$ cat config.mk
export PLATFORM = asap7
export DESIGN_NAME = int_controller
export DESIGN_NICKNAME = d
export VERILOG_FILES = /design/src/rtl/int_controller.sv
export SDC_FILE = /design/constraint.sdc
export NUM_CORES = 1
export LEC_CHECK = 0
export ABC_AREA = 1
export BUFFER_PORTS_ARGS = -buffer_cell BUFx4_ASAP7_75t_R
export CORE_MARGIN = 2.5
export CORE_UTILIZATION = 27
export CORNER = TC
export CTS_CLUSTER_SIZE = 24
export DETAILED_ROUTE_END_ITERATION = 16
export PLACE_DENSITY = 0.42
export SYNTH_ARGS = -nofsm -noshare
export SYNTH_HDL_FRONTEND = slang
export SYNTH_SLANG_ARGS = --single-unit
export TNS_END_PERCENT = 5
$ cat constraint.sdc
# times in ps, capacitances in fF
create_clock -name clk -period 490 [get_ports clk]
set_input_delay 24.5 -clock clk [delete_from_list [all_inputs] [get_ports clk]]
set_output_delay 24.5 -clock clk [all_outputs]
set_load 0.5 [all_outputs]
$ cat src/rtl/int_controller.sv
// Port-0 interrupt controller: edge-detect, pending latch, mask, fixed-priority
// arbitration, ack/done handshake. Optional REQ timeout under `INT_TIMEOUT_EN.
module int_controller #(
    parameter int                    ADDR_WIDTH = 10,
    parameter logic [ADDR_WIDTH-1:0] VEC_BASE   = 10'h3F0,
    parameter int                    VEC_STRIDE = 2,
    parameter int                    TIMEOUT    = 16
) (
    input  logic                  clk,
    input  logic                  reset,
    input  logic [7:0]            in_p0,
    input  logic                  mask_we,
    input  logic [7:0]            mask_data,
    input  logic                  gie,
    input  logic                  int_ack,
    input  logic                  int_done,
    output logic                  int_req,
    output logic [ADDR_WIDTH-1:0] int_vector,
    output logic [7:0]            pending,
    output logic                  in_service,
    output logic                  int_timeout
);

    typedef enum logic [1:0] {
        IDLE    = 2'd0,
        REQ     = 2'd1,
        SERVICE = 2'd2
    } state_e;

    state_e state_q, state_d;

    logic [7:0] s1_q, s2_q, s3_q;
    logic [2:0] prime_q;
    logic [7:0] rise;
    logic [7:0] pend_q, pend_d;
    logic [7:0] mask_q;
    logic [7:0] eligible;
    logic [7:0] clr;
    logic [2:0] idx_q, idx_d;
    logic [2:0] win;
    logic       ack_take;
    logic       to_set;
    logic       tmo_hit;
    logic [ADDR_WIDTH-1:0] vec_off;

    always_ff @(posedge clk or negedge reset) begin
        if (!reset) begin
            s1_q    <= '0;
            s2_q    <= '0;
            s3_q    <= '0;
            prime_q <= '0;
        end else begin
            s1_q    <= in_p0;
            s2_q    <= s1_q;
            s3_q    <= s2_q;
            prime_q <= {prime_q[1:0], 1'b1};
        end
    end

    // Edges are suppressed until s3 holds a real pin sample, so lines
    // already high when reset releases do not look like fresh rises.
    assign rise = s2_q & ~s3_q & {8{prime_q[2]}};

    assign eligible = pend_q & mask_q;

    always_comb begin
        win = 3'd0;
        for (int i = 7; i >= 0; i--) begin
            if (eligible[i]) win = i[2:0];
        end
    end

    assign clr    = ack_take ? (8'h01 << idx_q) : 8'h00;
    assign pend_d = (pend_q & ~clr) | rise;

    always_ff @(posedge clk or negedge reset) begin
        if (!reset) begin
            pend_q  <= '0;
            mask_q  <= '0;
            idx_q   <= '0;
            state_q <= IDLE;
        end else begin
            pend_q  <= pend_d;
            idx_q   <= idx_d;
            state_q <= state_d;
            if (mask_we) mask_q <= mask_data;
        end
    end

    always_comb begin
        state_d    = state_q;
        idx_d      = idx_q;
        int_req    = 1'b0;
        in_service = 1'b0;
        ack_take   = 1'b0;
        to_set     = 1'b0;
        unique case (state_q)
            IDLE: begin
                if (gie && (eligible != 8'h00)) begin
                    idx_d   = win;
                    state_d = REQ;
                end
            end
            REQ: begin
                int_req = 1'b1;
                if (int_ack) begin
                    ack_take = 1'b1;
                    state_d  = SERVICE;
                end else if (tmo_hit) begin
                    to_set  = 1'b1;
                    state_d = IDLE;
                end
            end
            SERVICE: begin
                in_service = 1'b1;
                if (int_done) state_d = IDLE;
            end
            default: state_d = IDLE;
        endcase
    end

`ifdef INT_TIMEOUT_EN
    localparam int CW = $clog2(TIMEOUT + 1);

    logic [CW-1:0] tcnt_q, tcnt_d;
    logic          tflag_q;

    // Counter is zero on the first REQ cycle, so REQ lasts TIMEOUT cycles.
    assign tcnt_d  = (state_q == REQ) ? tcnt_q + 1'b1 : '0;
    assign tmo_hit = (tcnt_q == CW'(TIMEOUT - 1));

    always_ff @(posedge clk or negedge reset) begin
        if (!reset) begin
            tcnt_q  <= '0;
            tflag_q <= 1'b0;
        end else begin
            tcnt_q  <= tcnt_d;
            tflag_q <= tflag_q | to_set;
        end
    end

    assign int_timeout = tflag_q;
`else
    logic unused_cfg;

    assign tmo_hit     = 1'b0;
    assign int_timeout = 1'b0;
    assign unused_cfg  = ^TIMEOUT ^ to_set;
`endif

    assign vec_off    = ADDR_WIDTH'(idx_q) * ADDR_WIDTH'(VEC_STRIDE);
    assign int_vector = VEC_BASE + vec_off;
    assign pending    = pend_q;

endmodule

==> metrics.md, run 1 <==
| Metric | Value |
|---|---|
| Ant diodes | 0 |
| Max-Cap Viols | 0 |
| Wire per inst | 1.47 µm |
| CTS tree | done |
| Dpl cell area | 36.9 µm² |
| Fillers | 582 |
| Pin count of the biggest net entering global routing | 33 |
| Cells after synthesis | 184 |
| Share of layout cells above drive strength 1 | 0.341 |
| Synth top area share | 0.614 |
| GRT overflow | 0 |
| All-Layer GR Usage | 0.0306 |
| Post-synthesis cell type count | 26 |
| Critical path class | reg2out |
| Boundary pin count | 43 |
| Hold Crit Class | in2reg |
| Leak | between 20 and 30 nW |
| Clock-pin transition on the worst setup and hold timing paths | 45 ps |
| Skew-Pair Late Insertion Delay | 59 ps |
| Design area | 41.1 µm² |
| Final Max Tran Viols | 0 |
| Commonest cells post-synth | DFFASRHQNx1, INVx1, OAI21x1 |
| Most frequent cell after synthesis | DFFASRHQNx1 |
| Detailed Place HPWL | 426 µm |
| CTS buffer count | 5 |
| Die H | 15.5 µm |
| H-tree Lvls | 2 |
| Antenna viol nets, final | 0 |
| Post-Syn Area per Cell | roughly 0.16 µm² |
| Row cnt | 38 |
| Drc violations | 0 |
| WP data required | 466 ps |
| Synth area leader | DFFASRHQNx1 |
| Final setup fails | 0 |
| IO Port Bufs | 34 |
| RSZ-0062 raised after global routing | false |
| Async S/R FF share, synth | 1.00 |
| Syn. warnings | 1 |
| Status | finished clean |
| Starting density of the core | 0.277 |
| Clock sinks | 48 |
| Worst slew pin tran | 144 ps |
| Final Skew | 6.40 ps |
| Seq cells post-synth | 48 |
| First-pass GRT wire length | 943 µm |
| Total number of vias | 1887 |
| Worst rel slew slack | 0.551 |
| Power Density | just under 8000 nW/µm² |
| Hold Fails Final Rpt | 0 |
| Final #Nets | roughly 340 |
| Iter 0 DRT Violations | 43 |
| Area of the multi-input gates | 8.24 µm² |
| Crit path max fanout | 6 |
| DIE WIDTH | 15.5 µm |
| Die ar. | 240 µm² |
| Fmax | 4170 MHz |
| Vias in the first global route | 1831 |
| Post-Syn Area | about 30 µm² |
| Layout area overhead | 38.5% |
| Synth area leaders | DFFASRHQNx1, INVx1, OAI21x1, NOR2x1, AND4x1 |
| CP arrival | 216 ps |
| Placer Congestion | 0.513 |
| Sequential cell area | 18.2 µm² |
| Detailed Route WL | 578 µm |
| Clk root buf | BUFx2 |
| Final core utilization | 0.384 |
| Final Critical Period | 240 ps |
| Drt via density | approximately 4.8 |
| Worst IR Drop VDD | 2.09 mV |
| Period utilisation layout | 0.490 |
| Max clock buf depth | 2 |
| Core Region | 107 µm² |
| Startpoint Class | flop |
| Ys flop type | DFFASRHQNx1 |
| CP Capture Type | output port |
| Sum Neg Setup Slack | 0 ps |
| DR pass1 iterations | 3 |
| Post-cts gate resize count | 0 |
| Sequential area share after synthesis | 0.614 |
[placed cells by master, fill, tap and decap left out, types with 8 or more instances in the layout]
| cell | Yosys | layout |
|---|---|---|
| AND4x1 | 8 | 8 |
| AO21x1 | 9 | 9 |
| BUFx2 | 10 | 52 |
| BUFx4 | 0 | 34 |
| DFFASRHQNx1 | 48 | 48 |
| INVx1 | 41 | 41 |
| NOR2x1 | 11 | 11 |
| OAI21x1 | 13 | 13 |
| OR3x1 | 8 | 8 |
| TIEHIx1 | 1 | 55 |
[per-layer routing]
metal	GRT usage	routed length, µm
M3	0.0560	261
M7	0	0
M6	0	0
M5	0.0124	31
M2	0.0659	246
M4	0.0160	39
[cell families after synthesis]
logic type             synth area share
AOI/OAI and AO/OA                 0.114
buffers and inverters             0.105
other                           0.00295
DFF                               0.614
and+or+nand+nor                   0.164
[through the flow]
step	instances	worst slack [ps]	hold WS, ps	power [mW]
2_1_floorplan	239	280	3.34	0.220
3_3_place_gp	338	274	37.0	0.260
3_5_place_dp	338	270	37.1	0.260
4_1_cts	391	248	0.0451	0.324
5_1_grt	393	238	0.275	0.334
6_report	393	250	1.89	0.318
[repair_timing]
action                                 CTS  global route
hold buffers                            45             2
setup buffers                            0             0
endpoints found under the hold margin   66             2
[report_power, final]
part	internal, mW	switching [mW]	leakage [nW]	total, mW
Combinational	0.0568	0.0581	16.3	0.115
Sequential	0.122	0.0235	8.72	0.145
Clock	0.0195	0.0385	0.784	0.0580
Total	0.198	0.120	25.8	0.318
[area by class of cell]
cell class	instances	area share
tie	57	0.0607
multi-input combinational	76	0.201
clock buffer	6	0.0131
sequential	48	0.443
clock inverter	2	0.00426
inverter	47	0.0561
tap	76	0.0540
timing repair buffer	81	0.168
[worst max-delay path, cell delays in order (launching register included)]
cell,delay (ps)
DFFASRHQNx1,82
INVx1,38
BUFx4,36
[worst paths after layout]
kind | startpoint | end | slack [ps] | cells past startpoint
setup / recovery | idx_q[0]$_DFFE_PN0P_ | int_vector[1] | 250 | 2
hold / removal | mask_we | mask_q[4]$_DFFE_PN0P_ | 2 | 2
setup reg to reg | pending[4]$_DFF_PN0_ | idx_q[1]$_DFFE_PN0P_ | 263 | 7
hold reg to reg | prime_q[0]$_DFF_PN0_ | prime_q[1]$_DFF_PN0_ | 39 | 1
max in group asynchronous | reset | s1_q[5]$_DFF_PN0_ | 378 | 5
min in group asynchronous | reset | pending[0]$_DFF_PN0_ | 11 | 4
[flip-flops by register name, indices dropped and copies added, names as in the netlist]
| register | cells |
|---|---|
| s1_q | 8 |
| s2_q | 8 |
| pending | 8 |
| s3_q | 8 |
| mask_q | 8 |
| prime_q | 3 |
| idx_q | 3 |
| state_q | 2 |
No activity file was read; power rests on OpenSTA's default activity.
==> run 2, diff against run 1 <==
--- a/config.mk
+++ b/config.mk
@@ -12,7 +12,7 @@
 export CORNER = TC
 export CTS_CLUSTER_SIZE = 24
 export DETAILED_ROUTE_END_ITERATION = 16
-export PLACE_DENSITY = 0.42
+export PLACE_DENSITY = 0.44
 export SYNTH_ARGS = -nofsm -noshare
 export SYNTH_HDL_FRONTEND = slang
 export SYNTH_SLANG_ARGS = --single-unit
==> constraint.sdc (replaced) <==
# times in ps, capacitances in fF
create_clock -name clk -period 195 [get_ports clk]
set_input_delay 9.75 -clock clk [delete_from_list [all_inputs] [get_ports clk]]
set_output_delay 9.75 -clock clk [all_outputs]
set_load 0.5 [all_outputs]
==> run 2 against run 1 <==
Effect of this change: the flow now finishes with violations (negative setup slack); count of clock-buffer cells in the layout decreased by 1; via count increased by 10%; largest power group is now combinational cells; worst hold slack improved by 1.2 ps; clock skew decreased by 0.88 ps; sequential power increased by 140%; critical path depth increased by 2; largest cell class unchanged.
==> metrics.md, run 2 (synthesized netlist as in run 1, its figures left out) <==
| Metric | Value |
|---|---|
| CTS buffer count | 5 (unchanged) |
| Drc violations | 0 (unchanged) |
| Fmax | 4640 MHz |
| Period utilisation layout | 1.11 |
| Placer Congestion | 0.505 (was 0.513) |
| DIE WIDTH | 15.5 µm (unchanged) |
| Clock sinks | 48 (unchanged) |
| Wire per inst | 1.34 µm (was 1.47 µm) |
| Grt M4 use | 0.0178 (was 0.0160) |
| Clock-pin transition on the worst setup and hold timing paths | 48 ps (was 45 ps) |
| Final #Nets | 385 (was 338) |
| Detailed Place HPWL | 439 µm (was 426 µm) |
| Hold path start | mask_we (unchanged) |
| Pin count of the biggest net entering global routing | 49 (was 33) |
| Share of layout cells above drive strength 1 | 0.456 (was 0.341) |
| Reg-to-reg startpoint | mask_q[5]$_DFFE_PN0P_ (was pending[4]$_DFF_PN0_) |
| Antenna viol nets, final | 0 (unchanged) |
| Design area | 46.0 µm² (was 41.1 µm²) |
| Critical path class | reg2out (unchanged) |
| Final non-filler cell total | 440 (was 393) |
| Hold path depth | 3 (was 2) |
| M2 Resource Use GR | 0.0667 (was 0.0659) |
| GR peak layer | M2 (unchanged) |
| Worst slew pin tran | 226 ps (was 144 ps) |
| DR pass1 iterations | 2 (was 3) |
| CTS tree | done (unchanged) |
| Power Density | 20800 nW/µm² (was 7750 nW/µm²) |
| Worst IR Drop VDD | 6.32 mV (was 2.09 mV) |
| Placed Instances | 364 (was 338) |
| All-Layer GR Usage | 0.0311 (was 0.0306) |
| Starting density of the core | 0.277 (unchanged) |
| CP arrival | 206 ps (was 216 ps) |
| Row cnt | 38 (unchanged) |
| Tot Pwr | 0.956 mW (was 0.318 mW) |
| Crit path max fanout | 2 (was 6) |
| Worst r2r path cells | 7 (unchanged) |
| Boundary pin count | 43 (unchanged) |
| GRT overflow | 0 (unchanged) |
| Failing checks | negative setup slack |
| Sum Neg Setup Slack | -101 ps (was 0 ps) |
| Hold Crit Class | in2reg (unchanged) |
| Setup ws final | -20.7 ps (was 250 ps) |
| Core Region | 107 µm² (unchanged) |
| IO Port Bufs | 34 (unchanged) |
| Total number of vias | 2078 (was 1887) |
| Detailed Route WL | 591 µm (was 578 µm) |
| Dpl cell area | 39.2 µm² (was 36.9 µm²) |
| First-pass GRT wire length | 971 µm (was 943 µm) |
| Die ar. | 240 µm² (unchanged) |
| CP Capture Type | output port (unchanged) |
| H-tree Lvls | 2 (unchanged) |
| Final Max Tran Viols | 0 (unchanged) |
| Worst setup path startpoint | state_q[0]$_DFFE_PN0P_ (was idx_q[0]$_DFFE_PN0P_) |
| WP data required | 185 ps (was 466 ps) |
| M3 Use GR | 0.0570 (was 0.0560) |
| Startpoint Class | flop (unchanged) |
| Hold slack | 3.09 ps (was 1.89 ps) |
| Status | complete, but fails checks (was finished clean) |
| Vias in the first global route | 1979 (was 1831) |
| Iter 0 DRT Violations | 38 (was 43) |
| RSZ-0062 raised after global routing | true (was false) |
| Max clock buf depth | 2 (unchanged) |
| Layout area overhead | 55.2% (was 38.5%) |
| Ant diodes | 0 (unchanged) |
| Final setup fails | 14 (was 0) |
| R2R setup slack | -14 ps (was 263 ps) |
| Commonest non-fill, non-tap cells in the layout | BUFx2, TIEHIx1, DFFASRHQNx1 (was TIEHIx1, BUFx2, DFFASRHQNx1) |
| Die H | 15.5 µm (unchanged) |
| Worst rel slew slack | 0.294 (was 0.551) |
| Final core utilization | 0.430 (was 0.384) |
| Clk root buf | BUFx2 (unchanged) |
| RR Endpoint | idx_q[1]$_DFFE_PN0P_ (unchanged) |
| Hold EP | mask_q[7]$_DFFE_PN0P_ (was mask_q[4]$_DFFE_PN0P_) |
| Final Skew | 5.52 ps (was 6.40 ps) |
| Max-Cap Viols | 0 (unchanged) |
| Hold Fails Final Rpt | 0 (unchanged) |
| Drt via density | 4.72 (was 4.80) |
| Commonest non-fill, non-tap cell in the layout | BUFx2 (was TIEHIx1) |
| Leak | 33.6 nW (was 25.8 nW) |
| Final Critical Period | 216 ps |
| Pre-CTS setup slack | -10.5 ps (was 270 ps) |
| Skew-Pair Late Insertion Delay | 59 ps (about the same) |
## run 2: changes by cell type in the layout (fill, tap and decap cells not counted), sizes merged
cell  delta
BUF     +46
INV      +1
## run 2: worst max-delay path by stage
stage	to	slack, ps	cells past startpoint
3_3_place_gp	idx_q[1]$_DFFE_PN0P_	-10	7
5_1_grt	int_req	-31	4
4_1_cts	int_req	-23	4
3_5_place_dp	idx_q[1]$_DFFE_PN0P_	-10	7
6_report	int_req	-21	4
2_1_floorplan	idx_q[1]$_DFFE_PN0P_	-14	7
## run 2: layer usage
metal  wire length, µm  vias up
M7                   0        -
M1                   -      852
M2                 244     1133
M3                 270       70
M6                   0        0
M5                  26        0
M4                  50       23
## run 2: cell type report
type,count,area (µm²)
multi-input combinational,76,8.50
sequential,48,18.2
clock inverter,3,0.277
clock buffer,5,0.365
fill,590,60.9
tap,76,2.22
inverter,47,2.45
timing repair buffer,128,11.5
tie,57,2.49
## run 2: power by group
part / internal (mW) / switching [mW]
combinational: 0.265 / 0.209
sequential: 0.306 / 0.0403
clock: 0.0350 / 0.101
## run 2: critical path, stage by stage, from the launching register on
cell	delay, ps
DFFASRHQNx1	71
INVx1	18
BUFx3	23
AND2x4	20
BUFx6f	15
## run 2: repair_timing
item,4_1_cts,5_1_grt
endpoints found under the setup margin,25,17
pin swaps,3,3
setup buffers,4,1
gates resized for setup,38,5
cloned,0,0
hold buffers,63,0
endpoints found under the hold margin,66,0
==> run 3, diff against run 2 <==
--- a/config.mk
+++ b/config.mk
@@ -13,6 +13,8 @@
 export CTS_CLUSTER_SIZE = 24
 export DETAILED_ROUTE_END_ITERATION = 16
 export PLACE_DENSITY = 0.44
+export REMOVE_ABC_BUFFERS = 1
+export SETUP_SLACK_MARGIN = 15.0
 export SYNTH_ARGS = -nofsm -noshare
 export SYNTH_HDL_FRONTEND = slang
 export SYNTH_SLANG_ARGS = --single-unit
==> run 3 against run 2 <==
Effect of this change: the run still ends with negative setup slack unresolved; cell count up 0.23%; combinational power barely moved; sequential cell count unchanged; count of clock-buffer cells in the layout unchanged.
==> metrics.md, run 3 (synthesized netlist as in run 1, its figures left out) <==
| Metric | Value |
|---|---|
| Crit path max fanout | 2 (unchanged) |
| Worst IR Drop VDD | 6.37 mV (was 6.32 mV) |
| Power Density | 20600 nW/µm² (was 20800 nW/µm²) |
| Hold Crit Class | in2reg (unchanged) |
| H-tree Lvls | 2 (unchanged) |
| Placed Instances | 366 (was 364) |
| Starting density of the core | 0.277 (unchanged) |
| Skew-Pair Late Insertion Delay | 58 ps (was 59 ps) |
| Layout area overhead | 56.2% (was 55.2%) |
| Row cnt | 38 (unchanged) |
| Boundary pin count | 43 (unchanged) |
| Final #Nets | 386 (was 385) |
| Status | complete, but fails checks (unchanged) |
| First-pass GRT wire length | 1010 µm (was 971 µm) |
| Fmax | 4700 MHz (was 4640 MHz) |
| Clock sinks | 48 (unchanged) |
| Leak | 33.6 nW (about the same) |
| Placer Congestion | 0.518 (was 0.505) |
| Commonest non-fill, non-tap cells in the layout | BUFx2, TIEHIx1, DFFASRHQNx1 (unchanged) |
| IO Port Bufs | 34 (unchanged) |
| Commonest non-fill, non-tap cell in the layout | BUFx2 (unchanged) |
| Antenna viol nets, final | 0 (unchanged) |
| Iter 0 DRT Violations | 41 (was 38) |
| RSZ-0062 raised after global routing | true (unchanged) |
| Wire per inst | 1.35 µm (was 1.34 µm) |
| Clock-pin transition on the worst setup and hold timing paths | 45 ps (was 48 ps) |
| CTS tree | done (unchanged) |
| Hold slack | 6.99 ps (was 3.09 ps) |
| CP Capture Type | output port (unchanged) |
| Dpl cell area | 39.4 µm² (was 39.2 µm²) |
| DR pass1 iterations | 3 (was 2) |
| Clk root buf | BUFx2 (unchanged) |
| Detailed Place HPWL | 456 µm (was 439 µm) |
| Period utilisation layout | 1.09 (was 1.11) |
| Max-Cap Viols | 0 (unchanged) |
| Startpoint Class | flop (unchanged) |
| GRT overflow | 0 (unchanged) |
| Drc violations | 0 (unchanged) |
| Ant diodes | 0 (unchanged) |
| Core Region | 107 µm² (unchanged) |
| CTS buffer count | 5 (unchanged) |
| Hold Fails Final Rpt | 0 (unchanged) |
| Detailed Route WL | 597 µm (was 591 µm) |
| Drt via density | 4.64 (was 4.72) |
| Share of layout cells above drive strength 1 | 0.458 (was 0.456) |
| Worst slew pin tran | 220 ps (was 226 ps) |
| Pin count of the biggest net entering global routing | 49 (unchanged) |
| Die H | 15.5 µm (unchanged) |
| Die ar. | 240 µm² (unchanged) |
| Final Skew | 6.36 ps (was 5.52 ps) |
| WP data required | 185 ps (about the same) |
| Failing checks | negative setup slack (unchanged) |
| All-Layer GR Usage | 0.0322 (was 0.0311) |
| Setup ws final | -17.6 ps (was -20.7 ps) |
| Final Critical Period | 213 ps (was 216 ps) |
| Fillers | 584 (was 590) |
| Worst rel slew slack | 0.312 (was 0.294) |
| Critical path class | reg2out (unchanged) |
| Total number of vias | 2047 (was 2078) |
| Final Max Tran Viols | 0 (unchanged) |
| Final non-filler cell total | 441 (was 440) |
| Max clock buf depth | 2 (unchanged) |
| CP arrival | 203 ps (was 206 ps) |
| Final setup fails | 12 (was 14) |
| Design area | 46.3 µm² (was 46.0 µm²) |
| DIE WIDTH | 15.5 µm (unchanged) |
| Vias in the first global route | 2072 (was 1979) |
run 3: timing repair:
action | in CTS | in global routing
hold buffers | 62 | 1
setup buffers | 4 | 0
gates resized for setup | 43 | 0
setup endpoints to repair | 26 | 25
endpoints found under the hold margin | 66 | 1
pin swaps | 5 | 2
run 3: worst paths after layout:
| kind | from | to | slack, ps | cells after the start |
|---|---|---|---|---|
| max | state_q[0]$_DFFE_PN0P_ | int_req | -18 | 4 |
| min | int_done | state_q[1]$_DFFE_PN0P_ | 7 | 5 |
| max reg2reg | mask_q[5]$_DFFE_PN0P_ | idx_q[1]$_DFFE_PN0P_ | -16 | 7 |
| min reg2reg | s1_q[1]$_DFF_PN0_ | s2_q[1]$_DFF_PN0_ | 40 | 1 |
| max in group asynchronous | reset | s3_q[2]$_DFF_PN0_ | 122 | 3 |
| min in group asynchronous | reset | state_q[0]$_DFFE_PN0P_ | 22 | 3 |
run 3: cell type report:
class,count,area [µm²],area share
inverters,47,2.45,0.0529
clock buffers,5,0.365,0.00787
clock inverters,3,0.467,0.0101
tie cells,57,2.49,0.0539
flip-flops and latches,48,18.2,0.393
well taps,76,2.22,0.0479
multi-input cells,76,8.50,0.184
repair buffers,129,11.6,0.251
run 3: critical path, stage by stage (launching register included):
cell         delay [ps]
DFFASRHQNx1          70
INVx1                17
BUFx3                23
AND2x4               20
BUFx6f               14
run 3: report_power, final:
part           internal (mW)  switching [mW]
Clock                 0.0349          0.0986
Combinational          0.264           0.209
Sequential             0.306          0.0399
Total                  0.605           0.348
run 3: metal layers:
metal  wire [µm]  share of wire  track usage
M4            51          0.085       0.0173
M6             0              0            0
M2           235           0.39       0.0677
M5            24          0.040       0.0107
M3           285           0.48       0.0620
M7             0              0            0
run 3: metrics by stage:
step,worst slack (ps),power (mW),utilization,setup TNS (ps)
final,-17.6,0.953,0.433,-99.5
after global routing,-28.7,1.00,0.433,-243
after CTS,-21.6,0.967,0.432,-140
after detailed placement,-9.59,0.733,0.368,-30.4
after global placement,-7.36,0.731,0.368,-24.3
after floorplan,-14.6,0.546,-,-24.0
